===== src/rtl/apb_pkg.sv =====
// Shared types and constants for the APB register slave.
package apb_pkg;

    typedef enum logic [1:0] {
        IDLE,
        WAIT,
        READY
    } apb_state_e;

    localparam int unsigned MAX_WAIT_STATES = 15;

    localparam logic RESP_OKAY  = 1'b0;
    localparam logic RESP_ERROR = 1'b1;

endpackage


===== src/rtl/apb_reg_slave_if.sv =====
// APB bus bundle between master and register slave.
// The pstrb signal exists only when APB_PSTRB_EN is defined.
interface apb_reg_slave_if #(
    parameter int unsigned ADDR_WIDTH = 32,
    parameter int unsigned DATA_WIDTH = 32
);
    logic                    psel;
    logic                    penable;
    logic                    pwrite;
    logic [ADDR_WIDTH-1:0]   paddr;
    logic [DATA_WIDTH-1:0]   pwdata;
`ifdef APB_PSTRB_EN
    logic [DATA_WIDTH/8-1:0] pstrb;
`endif
    logic [DATA_WIDTH-1:0]   prdata;
    logic                    pready;
    logic                    pslverr;

    modport master (
`ifdef APB_PSTRB_EN
        output pstrb,
`endif
        output psel, penable, pwrite, paddr, pwdata,
        input  prdata, pready, pslverr
    );

    modport slave (
`ifdef APB_PSTRB_EN
        input  pstrb,
`endif
        input  psel, penable, pwrite, paddr, pwdata,
        output prdata, pready, pslverr
    );

endinterface


===== src/rtl/apb_reg_bank.sv =====
// Word-indexed register storage with synchronous reset, byte-enable write
// and a combinational read port.
module apb_reg_bank #(
    parameter int unsigned DEPTH      = 16,
    parameter int unsigned DATA_WIDTH = 32,
    parameter int unsigned IDX_W      = $clog2(DEPTH)
) (
    input  logic                    clk,
    input  logic                    rst,
    input  logic                    we,
    input  logic [IDX_W-1:0]        widx,
    input  logic [DATA_WIDTH/8-1:0] wbe,
    input  logic [DATA_WIDTH-1:0]   wdata,
    input  logic [IDX_W-1:0]        ridx,
    output logic [DATA_WIDTH-1:0]   rdata
);
    localparam int unsigned BYTES = DATA_WIDTH / 8;

    logic [DATA_WIDTH-1:0] mem [DEPTH];

    // Callers only assert we with an in-range index.
    always_ff @(posedge clk) begin
        if (rst) begin
            for (int i = 0; i < int'(DEPTH); i++) begin
                mem[i] <= '0;
            end
        end else if (we) begin
            for (int b = 0; b < int'(BYTES); b++) begin
                if (wbe[b]) begin
                    mem[widx][b*8 +: 8] <= wdata[b*8 +: 8];
                end
            end
        end
    end

    generate
        if (DEPTH == (1 << IDX_W)) begin : g_full
            assign rdata = mem[ridx];
        end else begin : g_partial
            assign rdata = (ridx < IDX_W'(DEPTH)) ? mem[ridx] : '0;
        end
    endgenerate

endmodule


===== src/rtl/apb_reg_slave.sv =====
// APB slave with local register bank, programmable wait states and PSLVERR.
// Optional APB4 byte strobes are enabled by defining APB_PSTRB_EN.
module apb_reg_slave
    import apb_pkg::*;
#(
    parameter int unsigned           ADDR_WIDTH  = 32,
    parameter int unsigned           DATA_WIDTH  = 32,
    parameter int unsigned           DEPTH       = 16,
    parameter int unsigned           WAIT_STATES = 0,
    parameter logic [ADDR_WIDTH-1:0] BASE_ADDR   = '0
) (
    input  logic          pclk,
    input  logic          preset,
    apb_reg_slave_if.slave bus
);
    localparam int unsigned BYTES = DATA_WIDTH / 8;
    localparam int unsigned ALIGN = $clog2(BYTES);
    localparam int unsigned IDX_W = $clog2(DEPTH);
    localparam int unsigned CNT_W = $clog2(MAX_WAIT_STATES + 1);

    apb_state_e            state_q;
    logic [CNT_W-1:0]      cnt_q;
    logic [IDX_W-1:0]      idx_q;
    logic                  err_q;
    logic                  write_q;
    logic [DATA_WIDTH-1:0] prdata_q;
    logic                  pready_q;
    logic                  pslverr_q;

    logic [BYTES-1:0]      strb;
    logic                  strb_err;
    logic [ADDR_WIDTH-1:0] offset;
    logic [ADDR_WIDTH-1:0] word;
    logic                  err_c;
    logic [IDX_W-1:0]      idx_c;
    logic [IDX_W-1:0]      rd_idx;
    logic [DATA_WIDTH-1:0] rd_data;
    logic                  setup;
    logic                  we;

`ifdef APB_PSTRB_EN
    assign strb     = bus.pstrb;
    assign strb_err = !bus.pwrite && (bus.pstrb != '0);
`else
    assign strb     = '1;
    assign strb_err = 1'b0;
`endif

    assign offset = bus.paddr - BASE_ADDR;
    assign word   = offset >> ALIGN;
    assign idx_c  = IDX_W'(word);
    assign err_c  = (bus.paddr < BASE_ADDR) || (word >= ADDR_WIDTH'(DEPTH)) ||
                    ((offset & ADDR_WIDTH'(BYTES - 1)) != '0) || strb_err;

    assign setup  = bus.psel && !bus.penable;
    // With zero wait states the read happens on the setup edge, before idx_q is loaded.
    assign rd_idx = (state_q == IDLE) ? idx_c : idx_q;
    assign we     = (state_q == READY) && bus.psel && bus.penable && write_q && !err_q;

    apb_reg_bank #(
        .DEPTH      (DEPTH),
        .DATA_WIDTH (DATA_WIDTH),
        .IDX_W      (IDX_W)
    ) u_bank (
        .clk   (pclk),
        .rst   (preset),
        .we    (we),
        .widx  (idx_q),
        .wbe   (strb),
        .wdata (bus.pwdata),
        .ridx  (rd_idx),
        .rdata (rd_data)
    );

    always_ff @(posedge pclk) begin
        if (preset) begin
            state_q   <= IDLE;
            cnt_q     <= '0;
            idx_q     <= '0;
            err_q     <= RESP_OKAY;
            write_q   <= 1'b0;
            prdata_q  <= '0;
            pready_q  <= 1'b0;
            pslverr_q <= RESP_OKAY;
        end else begin
            unique case (state_q)
                IDLE: begin
                    pready_q  <= 1'b0;
                    prdata_q  <= '0;
                    pslverr_q <= RESP_OKAY;
                    if (setup) begin
                        idx_q   <= idx_c;
                        err_q   <= err_c;
                        write_q <= bus.pwrite;
                        if (WAIT_STATES == 0) begin
                            state_q   <= READY;
                            pready_q  <= 1'b1;
                            pslverr_q <= err_c ? RESP_ERROR : RESP_OKAY;
                            prdata_q  <= (err_c || bus.pwrite) ? '0 : rd_data;
                        end else begin
                            state_q <= WAIT;
                            cnt_q   <= CNT_W'(WAIT_STATES);
                        end
                    end
                end
                WAIT: begin
                    if (!bus.psel) begin
                        state_q <= IDLE;
                        cnt_q   <= '0;
                    end else if (cnt_q == CNT_W'(1)) begin
                        state_q   <= READY;
                        cnt_q     <= '0;
                        pready_q  <= 1'b1;
                        pslverr_q <= err_q ? RESP_ERROR : RESP_OKAY;
                        prdata_q  <= (err_q || write_q) ? '0 : rd_data;
                    end else begin
                        cnt_q <= cnt_q - CNT_W'(1);
                    end
                end
                READY: begin
                    if (!bus.psel || bus.penable) begin
                        state_q   <= IDLE;
                        pready_q  <= 1'b0;
                        prdata_q  <= '0;
                        pslverr_q <= RESP_OKAY;
                    end
                end
                default: begin
                    state_q <= IDLE;
                end
            endcase
        end
    end

    assign bus.prdata  = prdata_q;
    assign bus.pready  = pready_q;
    assign bus.pslverr = pslverr_q;

endmodule


===== src/flat_wrapper.sv =====
// flat-port wrapper written by rule: the top's interface ports become plain ports
module apb_reg_slave_flat import apb_pkg::*;
#(
    parameter int unsigned           ADDR_WIDTH  = 32,
    parameter int unsigned           DATA_WIDTH  = 32,
    parameter int unsigned           DEPTH       = 16,
    parameter int unsigned           WAIT_STATES = 0,
    parameter logic [ADDR_WIDTH-1:0] BASE_ADDR   = '0
)
  (pclk, preset, bus_psel, bus_penable, bus_pwrite, bus_paddr, bus_pwdata, bus_prdata, bus_pready, bus_pslverr);
  apb_reg_slave_if #(.ADDR_WIDTH(ADDR_WIDTH), .DATA_WIDTH(DATA_WIDTH)) bus_i ();
  input  logic pclk;
  input  logic preset;
  input wire logic [$bits(bus_i.psel)-1:0] bus_psel;
  input wire logic [$bits(bus_i.penable)-1:0] bus_penable;
  input wire logic [$bits(bus_i.pwrite)-1:0] bus_pwrite;
  input wire logic [$bits(bus_i.paddr)-1:0] bus_paddr;
  input wire logic [$bits(bus_i.pwdata)-1:0] bus_pwdata;
  output wire logic [$bits(bus_i.prdata)-1:0] bus_prdata;
  output wire logic [$bits(bus_i.pready)-1:0] bus_pready;
  output wire logic [$bits(bus_i.pslverr)-1:0] bus_pslverr;
  assign bus_i.psel = bus_psel;
  assign bus_i.penable = bus_penable;
  assign bus_i.pwrite = bus_pwrite;
  assign bus_i.paddr = bus_paddr;
  assign bus_i.pwdata = bus_pwdata;
  assign bus_prdata = bus_i.prdata;
  assign bus_pready = bus_i.pready;
  assign bus_pslverr = bus_i.pslverr;
  apb_reg_slave #(.ADDR_WIDTH(ADDR_WIDTH), .DATA_WIDTH(DATA_WIDTH), .DEPTH(DEPTH), .WAIT_STATES(WAIT_STATES), .BASE_ADDR(BASE_ADDR)) u_core (.pclk(pclk), .preset(preset), .bus(bus_i));
endmodule

===== config.mk =====
export PLATFORM = asap7
export DESIGN_NAME = apb_reg_slave_flat
export DESIGN_NICKNAME = d
export VERILOG_FILES = /design/src/rtl/apb_pkg.sv /design/src/rtl/apb_reg_slave_if.sv /design/src/rtl/apb_reg_bank.sv /design/src/rtl/apb_reg_slave.sv /design/src/flat_wrapper.sv
export SDC_FILE = /design/constraint.sdc
export NUM_CORES = 1
export LEC_CHECK = 0
export ABC_AREA = 0
export BUFFER_PORTS_ARGS = -buffer_cell BUFx2_ASAP7_75t_R
export CORE_ASPECT_RATIO = 2
export CORE_MARGIN = 2
export CORE_UTILIZATION = 55
export CORNER = TC
export CTS_CLUSTER_SIZE = 24
export DETAILED_ROUTE_END_ITERATION = 8
export PLACE_DENSITY = 0.73
export SLEW_MARGIN = 20
export SYNTH_ARGS = -nofsm -noshare
export SYNTH_HDL_FRONTEND = slang
export SYNTH_SLANG_ARGS = --single-unit

===== constraint.sdc =====
# times in ps, capacitances in fF
create_clock -name pclk -period 320 [get_ports pclk]
set_input_delay 48 -clock pclk [delete_from_list [all_inputs] [get_ports pclk]]
set_output_delay 48 -clock pclk [all_outputs]
set_load 1 [all_outputs]

# Word-level counts from Yosys, hierarchy flattened
# Memories as Yosys holds them, arrays and structs flattened.
# Index checks and enable logic that the tools add are counted.
# classes
addsub	1
magnitude_cmp	1
eq_ne	8
mux	34
n_reduce_logical	19
# ops
operator	count
$mux W32	7
$pmux W32 S3	1
$reduce_bool A32 Y1	1
$reduce_or A32 Y1	1
$ge A30 B5 Y1 const B	1
$mux W4	4
$mux W1	15
$mux W2	4
$pmux W1 S3	2
$pmux W2 S3	1
$logic_and A1 B1 Y1	5
$eq A4 B1 Y1 const B	1
$logic_or A1 B1 Y1	4
$ne A2 B1 Y1 const B	2
$ne A2 B2 Y1 const B	2
$reduce_and A4 Y1	1
$sub A4 B1 Y4 const B	1
$logic_not A1 Y1	3
$ne A3 B2 Y1 const B	1
$reduce_and A3 Y1	1
$reduce_bool A3 Y1	1
$eq A2 B1 Y1 const B	1
$eq A2 B2 Y1 const B	1
$logic_not A2 Y1	1
$reduce_and A2 Y1	1
# totals
register_bits	46
mem_bits_rw	512
inputBits	69
output_inout_bits	34
wordCells	72
mem_count	1
# memory_table
memory	words	width	read_ports	rd_clocked_by_memory_dff	wr	line	rtl
u_core.u_bank.mem	16	32	1	0	16	apb_reg_bank.sv:19	logic [DATA_WIDTH-1:0] mem [DEPTH];

# Logic depth before layout (Yosys ltp)
# Gate-level depths: netlist of run 1.
# depth
word_depth	10
ltp_mapped	11

# Hierarchy
# From an unflattened synthesis of run 1, not the netlist that was laid out.
# hier_totals
hier_cells	3364
area_unflattened_um2	416.244
# by_module_without_submodules
mod	instances	cells_each	area_each_um2	seq_area_each_um2
apb_reg_bank	1	3199	392.873	149.299
apb_reg_slave	1	165	23.372	11.956

# Worst setup path before layout of run 1
# OpenSTA, ideal clock, no wires.
# synth_timing
kind	reg2reg
startpoint	register u_core.state_q[1]
endpoint	memory u_core.u_bank.mem[11][10]
setup_time_ps	18.0
arrival_ps	308.3
path_slack_ps	-6.3
stages_incl_launch_ff	12
path_cell_list	DFFHQNx1 > BUFx6f > INVx3 > AND4x1 > AND3x1 > BUFx3 > AND3x1 > BUFx6f > NAND2x2 > BUFx6f > OAI21x1 > OA21x2
# synth_rtl
element	line	rtl
from (decl)	apb_reg_slave.sv:21	apb_state_e state_q;
from (signal assigned)	apb_reg_slave.sv:77	state_q <= IDLE;
from (signal assigned)	apb_reg_slave.sv:96	state_q <= READY;
from (signal assigned)	apb_reg_slave.sv:101	state_q <= WAIT;
to (decl)	apb_reg_bank.sv:19	

==> results.py, run 1 <==
metrics = {
    "route": {
        "drt_wl_total_um": 12900,
        "first_iter_violations": 974,
        "drc": 0,
        "firstDrtPassIters": 7,
        "wl_per_cell_um": 3.54,
        "via_count": 32700,
        "via_per_inst": 8.99,
        "ant_nets": 0,
    },
    "sta": {
        "tightest_slew_ps": 213,
        "finClkSkew_ps": 10.8,
        "relSlewSlack": 0.336,
        "period_share": 1.08,
        "rsz0062_at_grt": "yes",
        "report.final.slew_viol_count": 0,
        "finalHoldViolations": 0,
        "timing.final.ws_setup_ps": -26.1,
        "layout_min_cycle_time_ps": 346,
        "clock.fmax_ghz": 2.89,
        "setup_viol": 486,
    },
    "power": {
        "power_density_nw_per_um2": 8490,
        "vdd.ir_drop.worst_uv": 4730,
        "p_leak_nw": 509,
        "total_power_mw": 3.85,
    },
    "synth": {
        "seq_area_frac_synth": 0.402,
        "yosys_warnings": 1,
        "yosys.cell_types.count": 27,
        "synth_flop_cell": "DFFHQNx1",
        "ys_ff_latch": 553,
        "async_flop_share": 0,
        "netlist_top_cells_area": "DFFHQNx1 (40%), AO21x1 (11%), OAI21x1 (9.2%), OA21x2 (8.3%), OR3x1 (7.3%)",
        "synth_commonest_cells": "DFFHQNx1 (553), AO21x1 (509), OR3x1 (333)",
        "yosysMostFrequentCell": "DFFHQNx1",
        "synthCells": 3156,
        "syn_area_sq_um": 401,
        "syn_nets": 3225,
        "avgSynthCellArea_sq_um": 0.127,
        "yosysTopAreaCellShare": 0.402,
        "yosysTopAreaCell": "DFFHQNx1",
    },
    "cts": {
        "cts_sinks": 553,
        "root_buffer": "BUFx8",
        "htree_levels": 1,
        "clock_path_buffers": 3,
        "tritoncts": "built",
        "insertion_delay_ps": 104,
        "numCtsBuffers": 27,
        "cts.clk_slew.worst_paths_ps": 19,
    },
    "floorplan": {
        "die_h_um": 42.2,
        "start_util": 0.558,
        "die_area_sq_um": 974,
        "num_rows": 140,
        "core_sq_um": 719,
        "fp.dieW_um": 23.1,
        "io_pins": 103,
    },
    "critical_path": {
        "cp_top_family": "simple AND/OR/NAND/NOR gates",
        "worstSetupPathType": "reg2reg",
        "cp.arrival_ps": 437,
        "crit_slowest_cell": "DFFHQNx1",
        "path_buf_inv": 5,
        "crit_fanout": 9,
        "max_stage_delay_ps": 68,
        "crit_chain": "INVx5, AND4x1, AND3x4, BUFx6f, AND4x1, BUFx6f, BUFx3, OR3x1, INVx1, AO21x1",
        "cp_data_required_time_ps": 411,
        "cp-end-kind": "flop",
        "crit_path_start": "u_core.state_q[1]$_SDFFE_PP0P_",
        "r2r_start": "u_core.state_q[1]$_SDFFE_PP0P_",
        "cp-start-kind": "flop",
    },
    "place": {
        "gp_congestion": 0.627,
        "place_inst": 3459,
        "io_buffers": 102,
        "preCtsSetupSlack_ps": -27.1,
        "dp_hpwl_um": 8100,
    },
    "final_layout": {
        "fin_cells": 3637,
        "drive_above_1_share": 0.326,
        "area_delta_synth_final_pct": 13.2,
        "fin_util": 0.631,
        "diodes": 0,
        "layout.nets": 3416,
    },
    "global_routing": {
        "groute.usage.overall": 0.147,
        "grt_first_pass_wirelength_um": 17600,
        "grt_max_degree": 128,
        "grt-ovfl-total": 0,
        "grt_pass1_vias": 28400,
    },
    "worst_hold_path": {
        "worstHoldPathType": "in2reg",
        "hold_start": "bus_paddr[4]",
    },
    "run_status": {
        "run_status": "finished with violations",
        "violations": "negative setup slack",
    },
    "flow_run": {
        "maxCapViolCount": 0,
    },
}
[path summary, 6_finish.rpt]
path,to,slack (ps),depth (start not counted)
worst max-delay path,u_core.u_bank.mem[12][22]$_SDFFCE_PN0P_,-26,10
worst min-delay path,u_core.idx_q[2]$_SDFFE_PP0P_,5,3
worst max register to register,u_core.u_bank.mem[12][22]$_SDFFCE_PN0P_,-26,10
worst min register to register,u_core.bus.prdata[20]$_SDFFE_PP0P_,52,1
[routing by layer]
layer / part of all wire / wire length (um) / vias up / global-route usage
M4: 0.13 / 1680 / 382 / 0.0286
M3: 0.54 / 6990 / 2835 / 0.339
M6: 0.00078 / 10 / 2 / 0
M1: - / - / 11500 / -
M7: 0 / 0 / - / 0
M5: 0.052 / 663 / 16 / 0.0522
M2: 0.27 / 3520 / 18000 / 0.285
[flip-flops by register name, indices dropped and copies added (netlist names)]
register and cells:
u_core.state_q 1, u_core.idx_q 4, u_core.bus.pready 1, u_core.err_q 1
u_core.bus.pslverr 1, u_core.bus.prdata 32, u_core.u_bank.mem 512, u_core.write_q 1
[tightest hold or removal path: cells and delay by family]
family / cells / cell delay [ps]
buffers and inverters: 2 / 39
AOI/OAI and AO/OA: 1 / 32
[report_power, final]
part	total (mW)	switching [mW]	internal, mW
Clock	1.29	0.688	0.602
Sequential	2.05	0.00337	2.05
Combinational	0.513	0.295	0.217
Total	3.85	0.987	2.86
[layout make-up]
type,count,area (sq um)
clock inverters,1,0.117
well taps,280,8.16
inverters,268,11.8
fillers,3494,265
repair buffers,496,60.6
flip-flops and latches,553,161
clock buffers,38,9.29
multi-input cells,2001,202
[cell families (layout without fill, tap and decap cells)]
family / Yosys count / after routing / share of synthesized area
flip-flops: 553 / 553 / 0.402
buffers and inverters: 606 / 803 / 0.0968
AO/OA/AOI/OAI: 1388 / 1388 / 0.366
AND/OR/NAND/NOR: 609 / 613 / 0.135
[timing repair]
action                                 4_1_cts  5_1_grt
setup buffers                               19       22
endpoints found under the hold margin      491        0
gates cloned                                34       27
setup endpoints to repair                  379      510
pin swaps                                   34       62
gates resized for setup                    158       99
hold buffers                                40        0
[metrics by stage]
stage,area (sq um),TNS [ps],hold slack [ps]
after floorplan,401,-444,49.0
after global placement,419,-2349,52.0
after detailed placement,419,-3312,52.4
after CTS,444,-1456,1.37
after global routing,454,-6454,3.17
final,454,-5192,5.37
[layout by cell type, fill, tap and decap left out, types with 2 or more instances in the layout]
cell type	instances
DFFHQNx1	552
AO21x1	508
OR3x1	333
OA21x2	325
OAI21x1	316
INVx1	266
BUFx2	157
BUFx6f	145
AND3x1	125
BUFx3	118
OA211x2	106
AO221x1	74
OR2x2	66
BUFx12f	51
BUFx16f	24
AOI211x1	20
NAND2x2	18
BUFx4f	18
NOR2x1	16
OAI22x1	14
AND2x2	13
NAND2x1	11
AOI21x1	11
OA33x2	11
BUFx4	8
AND4x1	7
BUFx10	7
AND2x4	5
AND4x2	5
OR4x1	5
BUFx8	4
AND3x4	3
OR5x1	3
BUFx24	2
No activity file was read; power rests on OpenSTA's default activity.
==> run 2, diff against run 1 <==
--- a/config.mk
+++ b/config.mk
@@ -13,6 +13,7 @@
 export CORNER = TC
 export CTS_CLUSTER_SIZE = 24
 export DETAILED_ROUTE_END_ITERATION = 8
+export GPL_TIMING_DRIVEN = 0
 export PLACE_DENSITY = 0.73
 export SLEW_MARGIN = 20
 export SYNTH_ARGS = -nofsm -noshare
==> results.py, run 2 (synthesis results as in run 1) <==
metrics = {
    "run_status": {
        "run_status": "finished with violations",
        "violations": "negative setup slack",
    },
    "sta": {
        "layout_min_cycle_time_ps": 363,
        "setup_tns_ps": -15286,
        "clock.fmax_ghz": 2.75,
        "tightest_slew_ps": 93.7,
        "rsz0062_at_grt": "yes",
        "report.final.slew_viol_count": 0,
        "timing.final.ws_setup_ps": -43.1,
        "finalHoldViolations": 0,
        "finClkSkew_ps": 11.8,
        "period_share": 1.13,
        "setup_viol": 535,
        "relSlewSlack": 0.707,
    },
    "route": {
        "via_count": 33700,
        "firstDrtPassIters": 6,
        "wl_per_cell_um": 3.96,
        "drt_wl_total_um": 14900,
        "via_per_inst": 8.95,
        "ant_nets": 0,
        "wl_m2_um": 3600,
        "first_iter_violations": 824,
        "drc": 0,
        "dr_wl_m3_um": 7870,
        "wl_m4_um": 1580,
    },
    "critical_path": {
        "rrSetupSlack_ps": -43,
        "crit_cells": 9,
        "rr_endpoint": "u_core.bus.prdata[29]$_SDFFE_PP0P_",
        "path_buf_inv": 3,
        "max_stage_delay_ps": 62,
        "cp-endpoint": "u_core.bus.prdata[29]$_SDFFE_PP0P_",
        "cp.arrival_ps": 447,
        "cp_top_family": "compound AO/OA/AOI/OAI gates",
        "r2r_start": "u_core.state_q[1]$_SDFFE_PP0P_",
        "worstSetupPathType": "reg2reg",
        "crit_chain": "BUFx6f, BUFx6f, AND2x2, OR4x2, BUFx6f, AO21x1, OA211x2, AO221x1, OAI21x1",
        "crit_slowest_cell": "OR4x2",
        "cp-end-kind": "flop",
        "cp-start-kind": "flop",
        "cp_data_required_time_ps": 404,
        "crit_fanout": 10,
        "cp_common_cell": "BUFx6f",
        "crit_path_start": "u_core.state_q[1]$_SDFFE_PP0P_",
        "r2r_cells": 9,
    },
    "power": {
        "p_seq_frac": 0.516,
        "intPower_mw": 2.90,
        "clockPowerShare": 0.334,
        "netSwitchingFraction": 0.267,
        "power.switching_mw": 1.06,
        "power_density_nw_per_um2": 8650,
        "p_leak_nw": 499,
        "total_power_mw": 3.96,
        "vdd.ir_drop.worst_uv": 5410,
        "combPwrFrac": 0.150,
    },
    "global_routing": {
        "grt_pass1_vias": 30300,
        "grt_first_pass_wirelength_um": 19900,
        "grt_max_degree": 25,
        "groute.usage.overall": 0.174,
        "grt-ovfl-total": 0,
    },
    "cts": {
        "numCtsBuffers": 27,
        "htree_levels": 1,
        "cts_sinks": 553,
        "root_buffer": "BUFx8",
        "tritoncts": "built",
        "clock_path_buffers": 3,
        "cts.clk_slew.worst_paths_ps": 19,
        "insertion_delay_ps": 105,
    },
    "final_layout": {
        "area_delta_synth_final_pct": 14.3,
        "layout.nets": 3544,
        "final_cell_area_sq_um": 458,
        "diodes": 0,
        "largest-register": "u_core.u_bank.mem",
        "largest_reg_flops": 512,
        "layout_common_cells": "DFFHQNx1 (553), AO21x1 (508), OR3x1 (332), OA21x2 (325), BUFx2 (322)",
        "drive_above_1_share": 0.351,
        "nFillCells": 3774,
        "layout_commonest_cell": "DFFHQNx1",
    },
    "floorplan": {
        "die_h_um": 42.2,
        "fp.dieW_um": 23.1,
        "die_area_sq_um": 974,
        "io_pins": 103,
        "num_rows": 140,
        "start_util": 0.558,
        "core_sq_um": 719,
    },
    "place": {
        "gp_congestion": 0.736,
        "dp_hpwl_um": 11400,
        "placed_area_sq_um": 417,
        "io_buffers": 101,
    },
    "flow_run": {
        "maxCapViolCount": 0,
    },
    "worst_hold_path": {
        "worstHoldPathType": "in2reg",
    },
}
==> run 2: cell count changes in the layout (fill, tap and decap cells not counted), sizes merged <==
cell  before  now
AND2      18   20
BUF      534  658
==> run 2: what timing repair did <==
action / in CTS / in global routing
endpoints found under the hold margin: 198 / 0
gates resized for setup: 416 / 92
hold buffers: 75 / 0
setup endpoints to repair: 534 / 533
gates cloned: 41 / 12
setup buffers: 53 / 15
pin swaps: 38 / 48
==> run 2: per-layer routing <==
metal	share of wire	vias to the layer above	track usage
M4	0.11	832	0.0312
M1	-	11700	-
M3	0.53	3080	0.405
M5	0.12	29	0.118
M2	0.24	18000	0.281
M7	0.0062	-	0.0102
M6	0.0017	23	0.00188
==> run 2: worst register-to-register path, stage by stage, from the launching register on <==
cell and delay (ps):
DFFHQNx1 54, BUFx6f 25, BUFx6f 27, AND2x2 20, OR4x2 62, BUFx6f 37, AO21x1 29, OA211x2 41
AO221x1 40, OAI21x1 11
==> run 2: worst min path at each step <==
stage / start / to / slack (ps) / cells after the start
after floorplan: bus_penable / u_core.state_q[1]$_SDFFE_PP0P_ / 49 / 1
after global placement: u_core.bus.prdata[0]$_SDFFE_PP0P_ / u_core.bus.prdata[0]$_SDFFE_PP0P_ / 52 / 1
after detailed placement: u_core.bus.prdata[0]$_SDFFE_PP0P_ / u_core.bus.prdata[0]$_SDFFE_PP0P_ / 52 / 1
after CTS: preset / u_core.err_q$_SDFFE_PP0P_ / 0.2 / 3
after global routing: bus_paddr[3] / u_core.idx_q[1]$_SDFFE_PP0P_ / 0.4 / 3
final: bus_pwdata[21] / u_core.u_bank.mem[1][21]$_SDFFCE_PN0P_ / 2 / 3
==> run 2: final cells by class <==
type	instances	area, sq um	area share
inverter	268	11.8	0.0258
sequential	553	161	0.352
clock buffer	36	9.46	0.0207
timing repair buffer	290	27.4	0.0597
buffer	332	36.9	0.0805
multi-input combinational	2003	203	0.443
clock inverter	1	0.102	0.000223
tap	280	8.16	0.0178
==> run 2: power by group through the flow <==
stage / clock network (mW) / logic [mW] / registers [mW]
2_1_floorplan: 0 / 0.343 / 2.12
3_3_place_gp: 0 / 0.489 / 2.12
3_5_place_dp: 0 / 0.493 / 2.12
4_1_cts: 1.30 / 0.562 / 2.05
5_1_grt: 1.35 / 0.596 / 2.04
6_report: 1.32 / 0.595 / 2.05
==> run 2: per-stage QoR <==
step	utilization	cells	hold slack [ps]	setup WS (ps)
6_report	0.638	3763	2.09	-43.1
5_1_grt	0.638	3763	0.390	-46.1
4_1_cts	0.631	3740	0.177	-35.9
3_5_place_dp	0.580	3537	52.4	-81.0
3_3_place_gp	0.580	3537	52.0	-81.0
2_1_floorplan	-	3156	49.0	-3.75
==> run 3, diff against run 2 <==
==> constraint.sdc (replaced) <==
# times in ps, capacitances in fF
create_clock -name pclk -period 294 [get_ports pclk]
set_input_delay 44.1 -clock pclk [delete_from_list [all_inputs] [get_ports pclk]]
set_output_delay 44.1 -clock pclk [all_outputs]
set_load 1 [all_outputs]
==> results.py, run 3 (synthesis results as in run 1) <==
metrics = {
    "floorplan": {
        "start_util": 0.558,
        "io_pins": 103,
        "num_rows": 140,
        "fp.dieW_um": 23.1,
        "die_area_sq_um": 974,
        "die_h_um": 42.2,
        "core_sq_um": 719,
    },
    "critical_path": {
        "crit_fanout": 6,
        "crit_chain": "BUFx6f, INVx6, AND4x1, AND3x4, BUFx6f, AND3x1, BUFx6f, NAND2x2, BUFx6f, BUFx6f, OAI21x1, OA21x2",
        "cp.arrival_ps": 454,
        "cp-end-kind": "flop",
        "max_stage_delay_ps": 55,
        "crit_slowest_cell": "DFFHQNx1",
        "cp_data_required_time_ps": 381,
        "cp-start-kind": "flop",
        "worstSetupPathType": "reg2reg",
        "cp_common_cell": "BUFx6f",
    },
    "power": {
        "vdd.ir_drop.worst_uv": 5050,
        "total_power_mw": 4.26,
        "netSwitchingFraction": 0.264,
        "power.switching_mw": 1.13,
        "p_seq_frac": 0.522,
        "combPwrFrac": 0.144,
        "intPower_mw": 3.14,
        "p_leak_nw": 523,
        "clockPowerShare": 0.334,
        "power_density_nw_per_um2": 9180,
    },
    "cts": {
        "numCtsBuffers": 27,
        "root_buffer": "BUFx8",
        "htree_levels": 1,
        "tritoncts": "built",
        "cts_sinks": 553,
        "cts.clk_slew.worst_paths_ps": 22,
        "clock_path_buffers": 3,
        "insertion_delay_ps": 104,
    },
    "route": {
        "via_count": 33300,
        "firstDrtPassIters": 5,
        "drc": 0,
        "ant_nets": 0,
        "drt_wl_total_um": 14600,
        "wl_per_cell_um": 3.84,
        "via_per_inst": 8.79,
        "first_iter_violations": 801,
    },
    "place": {
        "placed_area_sq_um": 419,
        "gp_congestion": 0.734,
        "place_inst": 3537,
        "dp_hpwl_um": 11000,
        "io_buffers": 101,
    },
    "final_layout": {
        "final_cell_area_sq_um": 464,
        "nFillCells": 3768,
        "layout_commonest_cell": "DFFHQNx1",
        "drive_above_1_share": 0.356,
        "largest_reg_flops": 512,
        "largest-register": "u_core.u_bank.mem",
        "area_delta_synth_final_pct": 15.8,
        "layout_common_cells": "DFFHQNx1 (553), AO21x1 (508), BUFx2 (334), OR3x1 (333), OA21x2 (325)",
        "fin_util": 0.646,
        "diodes": 0,
        "layout.nets": 3570,
        "fin_cells": 3790,
    },
    "sta": {
        "report.final.slew_viol_count": 0,
        "finalHoldViolations": 0,
        "period_share": 1.25,
        "clock.fmax_ghz": 2.72,
        "finClkSkew_ps": 11.6,
        "setup_viol": 545,
        "relSlewSlack": 0.678,
        "timing.final.ws_setup_ps": -73.3,
        "layout_min_cycle_time_ps": 367,
        "tightest_slew_ps": 103,
        "rsz0062_at_grt": "yes",
        "setup_tns_ps": -31084,
    },
    "global_routing": {
        "groute.usage.overall": 0.170,
        "grt-ovfl-total": 0,
        "grt_first_pass_wirelength_um": 19500,
        "grt_pass1_vias": 30000,
        "grt_max_degree": 25,
    },
    "run_status": {
        "violations": "negative setup slack",
        "run_status": "finished with violations",
    },
    "flow_run": {
        "maxCapViolCount": 0,
    },
    "worst_hold_path": {
        "worstHoldPathType": "in2reg",
    },
}
==> run 3: changes by cell type in the layout (fill, tap and decap cells not counted), sizes merged <==
cell  change
AND2      -1
BUF      +28
==> run 3: layout make-up <==
cell class,count,area (sq um),area share
Buffer,335,38.1,0.0821
Clock buffer,37,9.43,0.0203
Clock inverter,1,0.0729,0.000157
Inverter,268,11.8,0.0255
Multi-Input combinational cell,2002,203,0.437
Sequential cell,553,161,0.347
Tap cell,280,8.16,0.0176
Timing Repair Buffer,314,32.4,0.0697
==> run 3: power groups by stage <==
stage,Clock [mW],Sequential [mW],Combinational [mW]
after floorplan,0,2.31,0.376
after global placement,0,2.31,0.517
after detailed placement,0,2.31,0.521
after CTS,1.41,2.23,0.581
after global routing,1.46,2.22,0.615
final,1.42,2.23,0.613
==> run 3: worst paths after layout <==
check                                             to  slack [ps]                                from  depth (start not counted)
max           u_core.u_bank.mem[4][24]$_SDFFCE_PN0P_         -73      u_core.state_q[1]$_SDFFE_PP0P_                         12
min          u_core.u_bank.mem[13][29]$_SDFFCE_PN0P_           8                      bus_pwdata[29]                          4
max reg2reg   u_core.u_bank.mem[4][24]$_SDFFCE_PN0P_         -73      u_core.state_q[1]$_SDFFE_PP0P_                         12
min reg2reg       u_core.bus.prdata[20]$_SDFFE_PP0P_          51  u_core.bus.prdata[20]$_SDFFE_PP0P_                          1
==> run 3: repair_timing <==
action / CTS / global route
setup endpoints to repair: 544 / 545
hold endpoints to repair: 201 / 0
pin swaps: 106 / 39
gates cloned: 58 / 9
hold buffers: 80 / 0
resized for setup: 430 / 91
setup buffers: 49 / 24
==> run 3: worst max-delay path, delay by kind of cell, from the launching register on <==
family	cells	cell delay [ps]
buffers and inverters	6	135
flip-flops	1	55
AND/OR/NAND/NOR	4	109
AO/OA/AOI/OAI	2	35
==> run 3: per-layer routing <==
metal  track usage  vias up  routed length, um
M5           0.127       36               1780
M6        0.000564       23                 20
M1               -    11800                  -
M3           0.401     2821               7840
M7         0.00949        -                 94
M2           0.258    17900               3400
M4          0.0332      781               1450
==> run 3: per-stage QoR <==
step	hold WS, ps	setup WS [ps]
3_3_place_gp	51.6	-84.5
2_1_floorplan	45.1	-29.7
4_1_cts	1.15	-57.8
5_1_grt	3.49	-73.1
6_report	7.58	-73.3
3_5_place_dp	52.0	-88.1
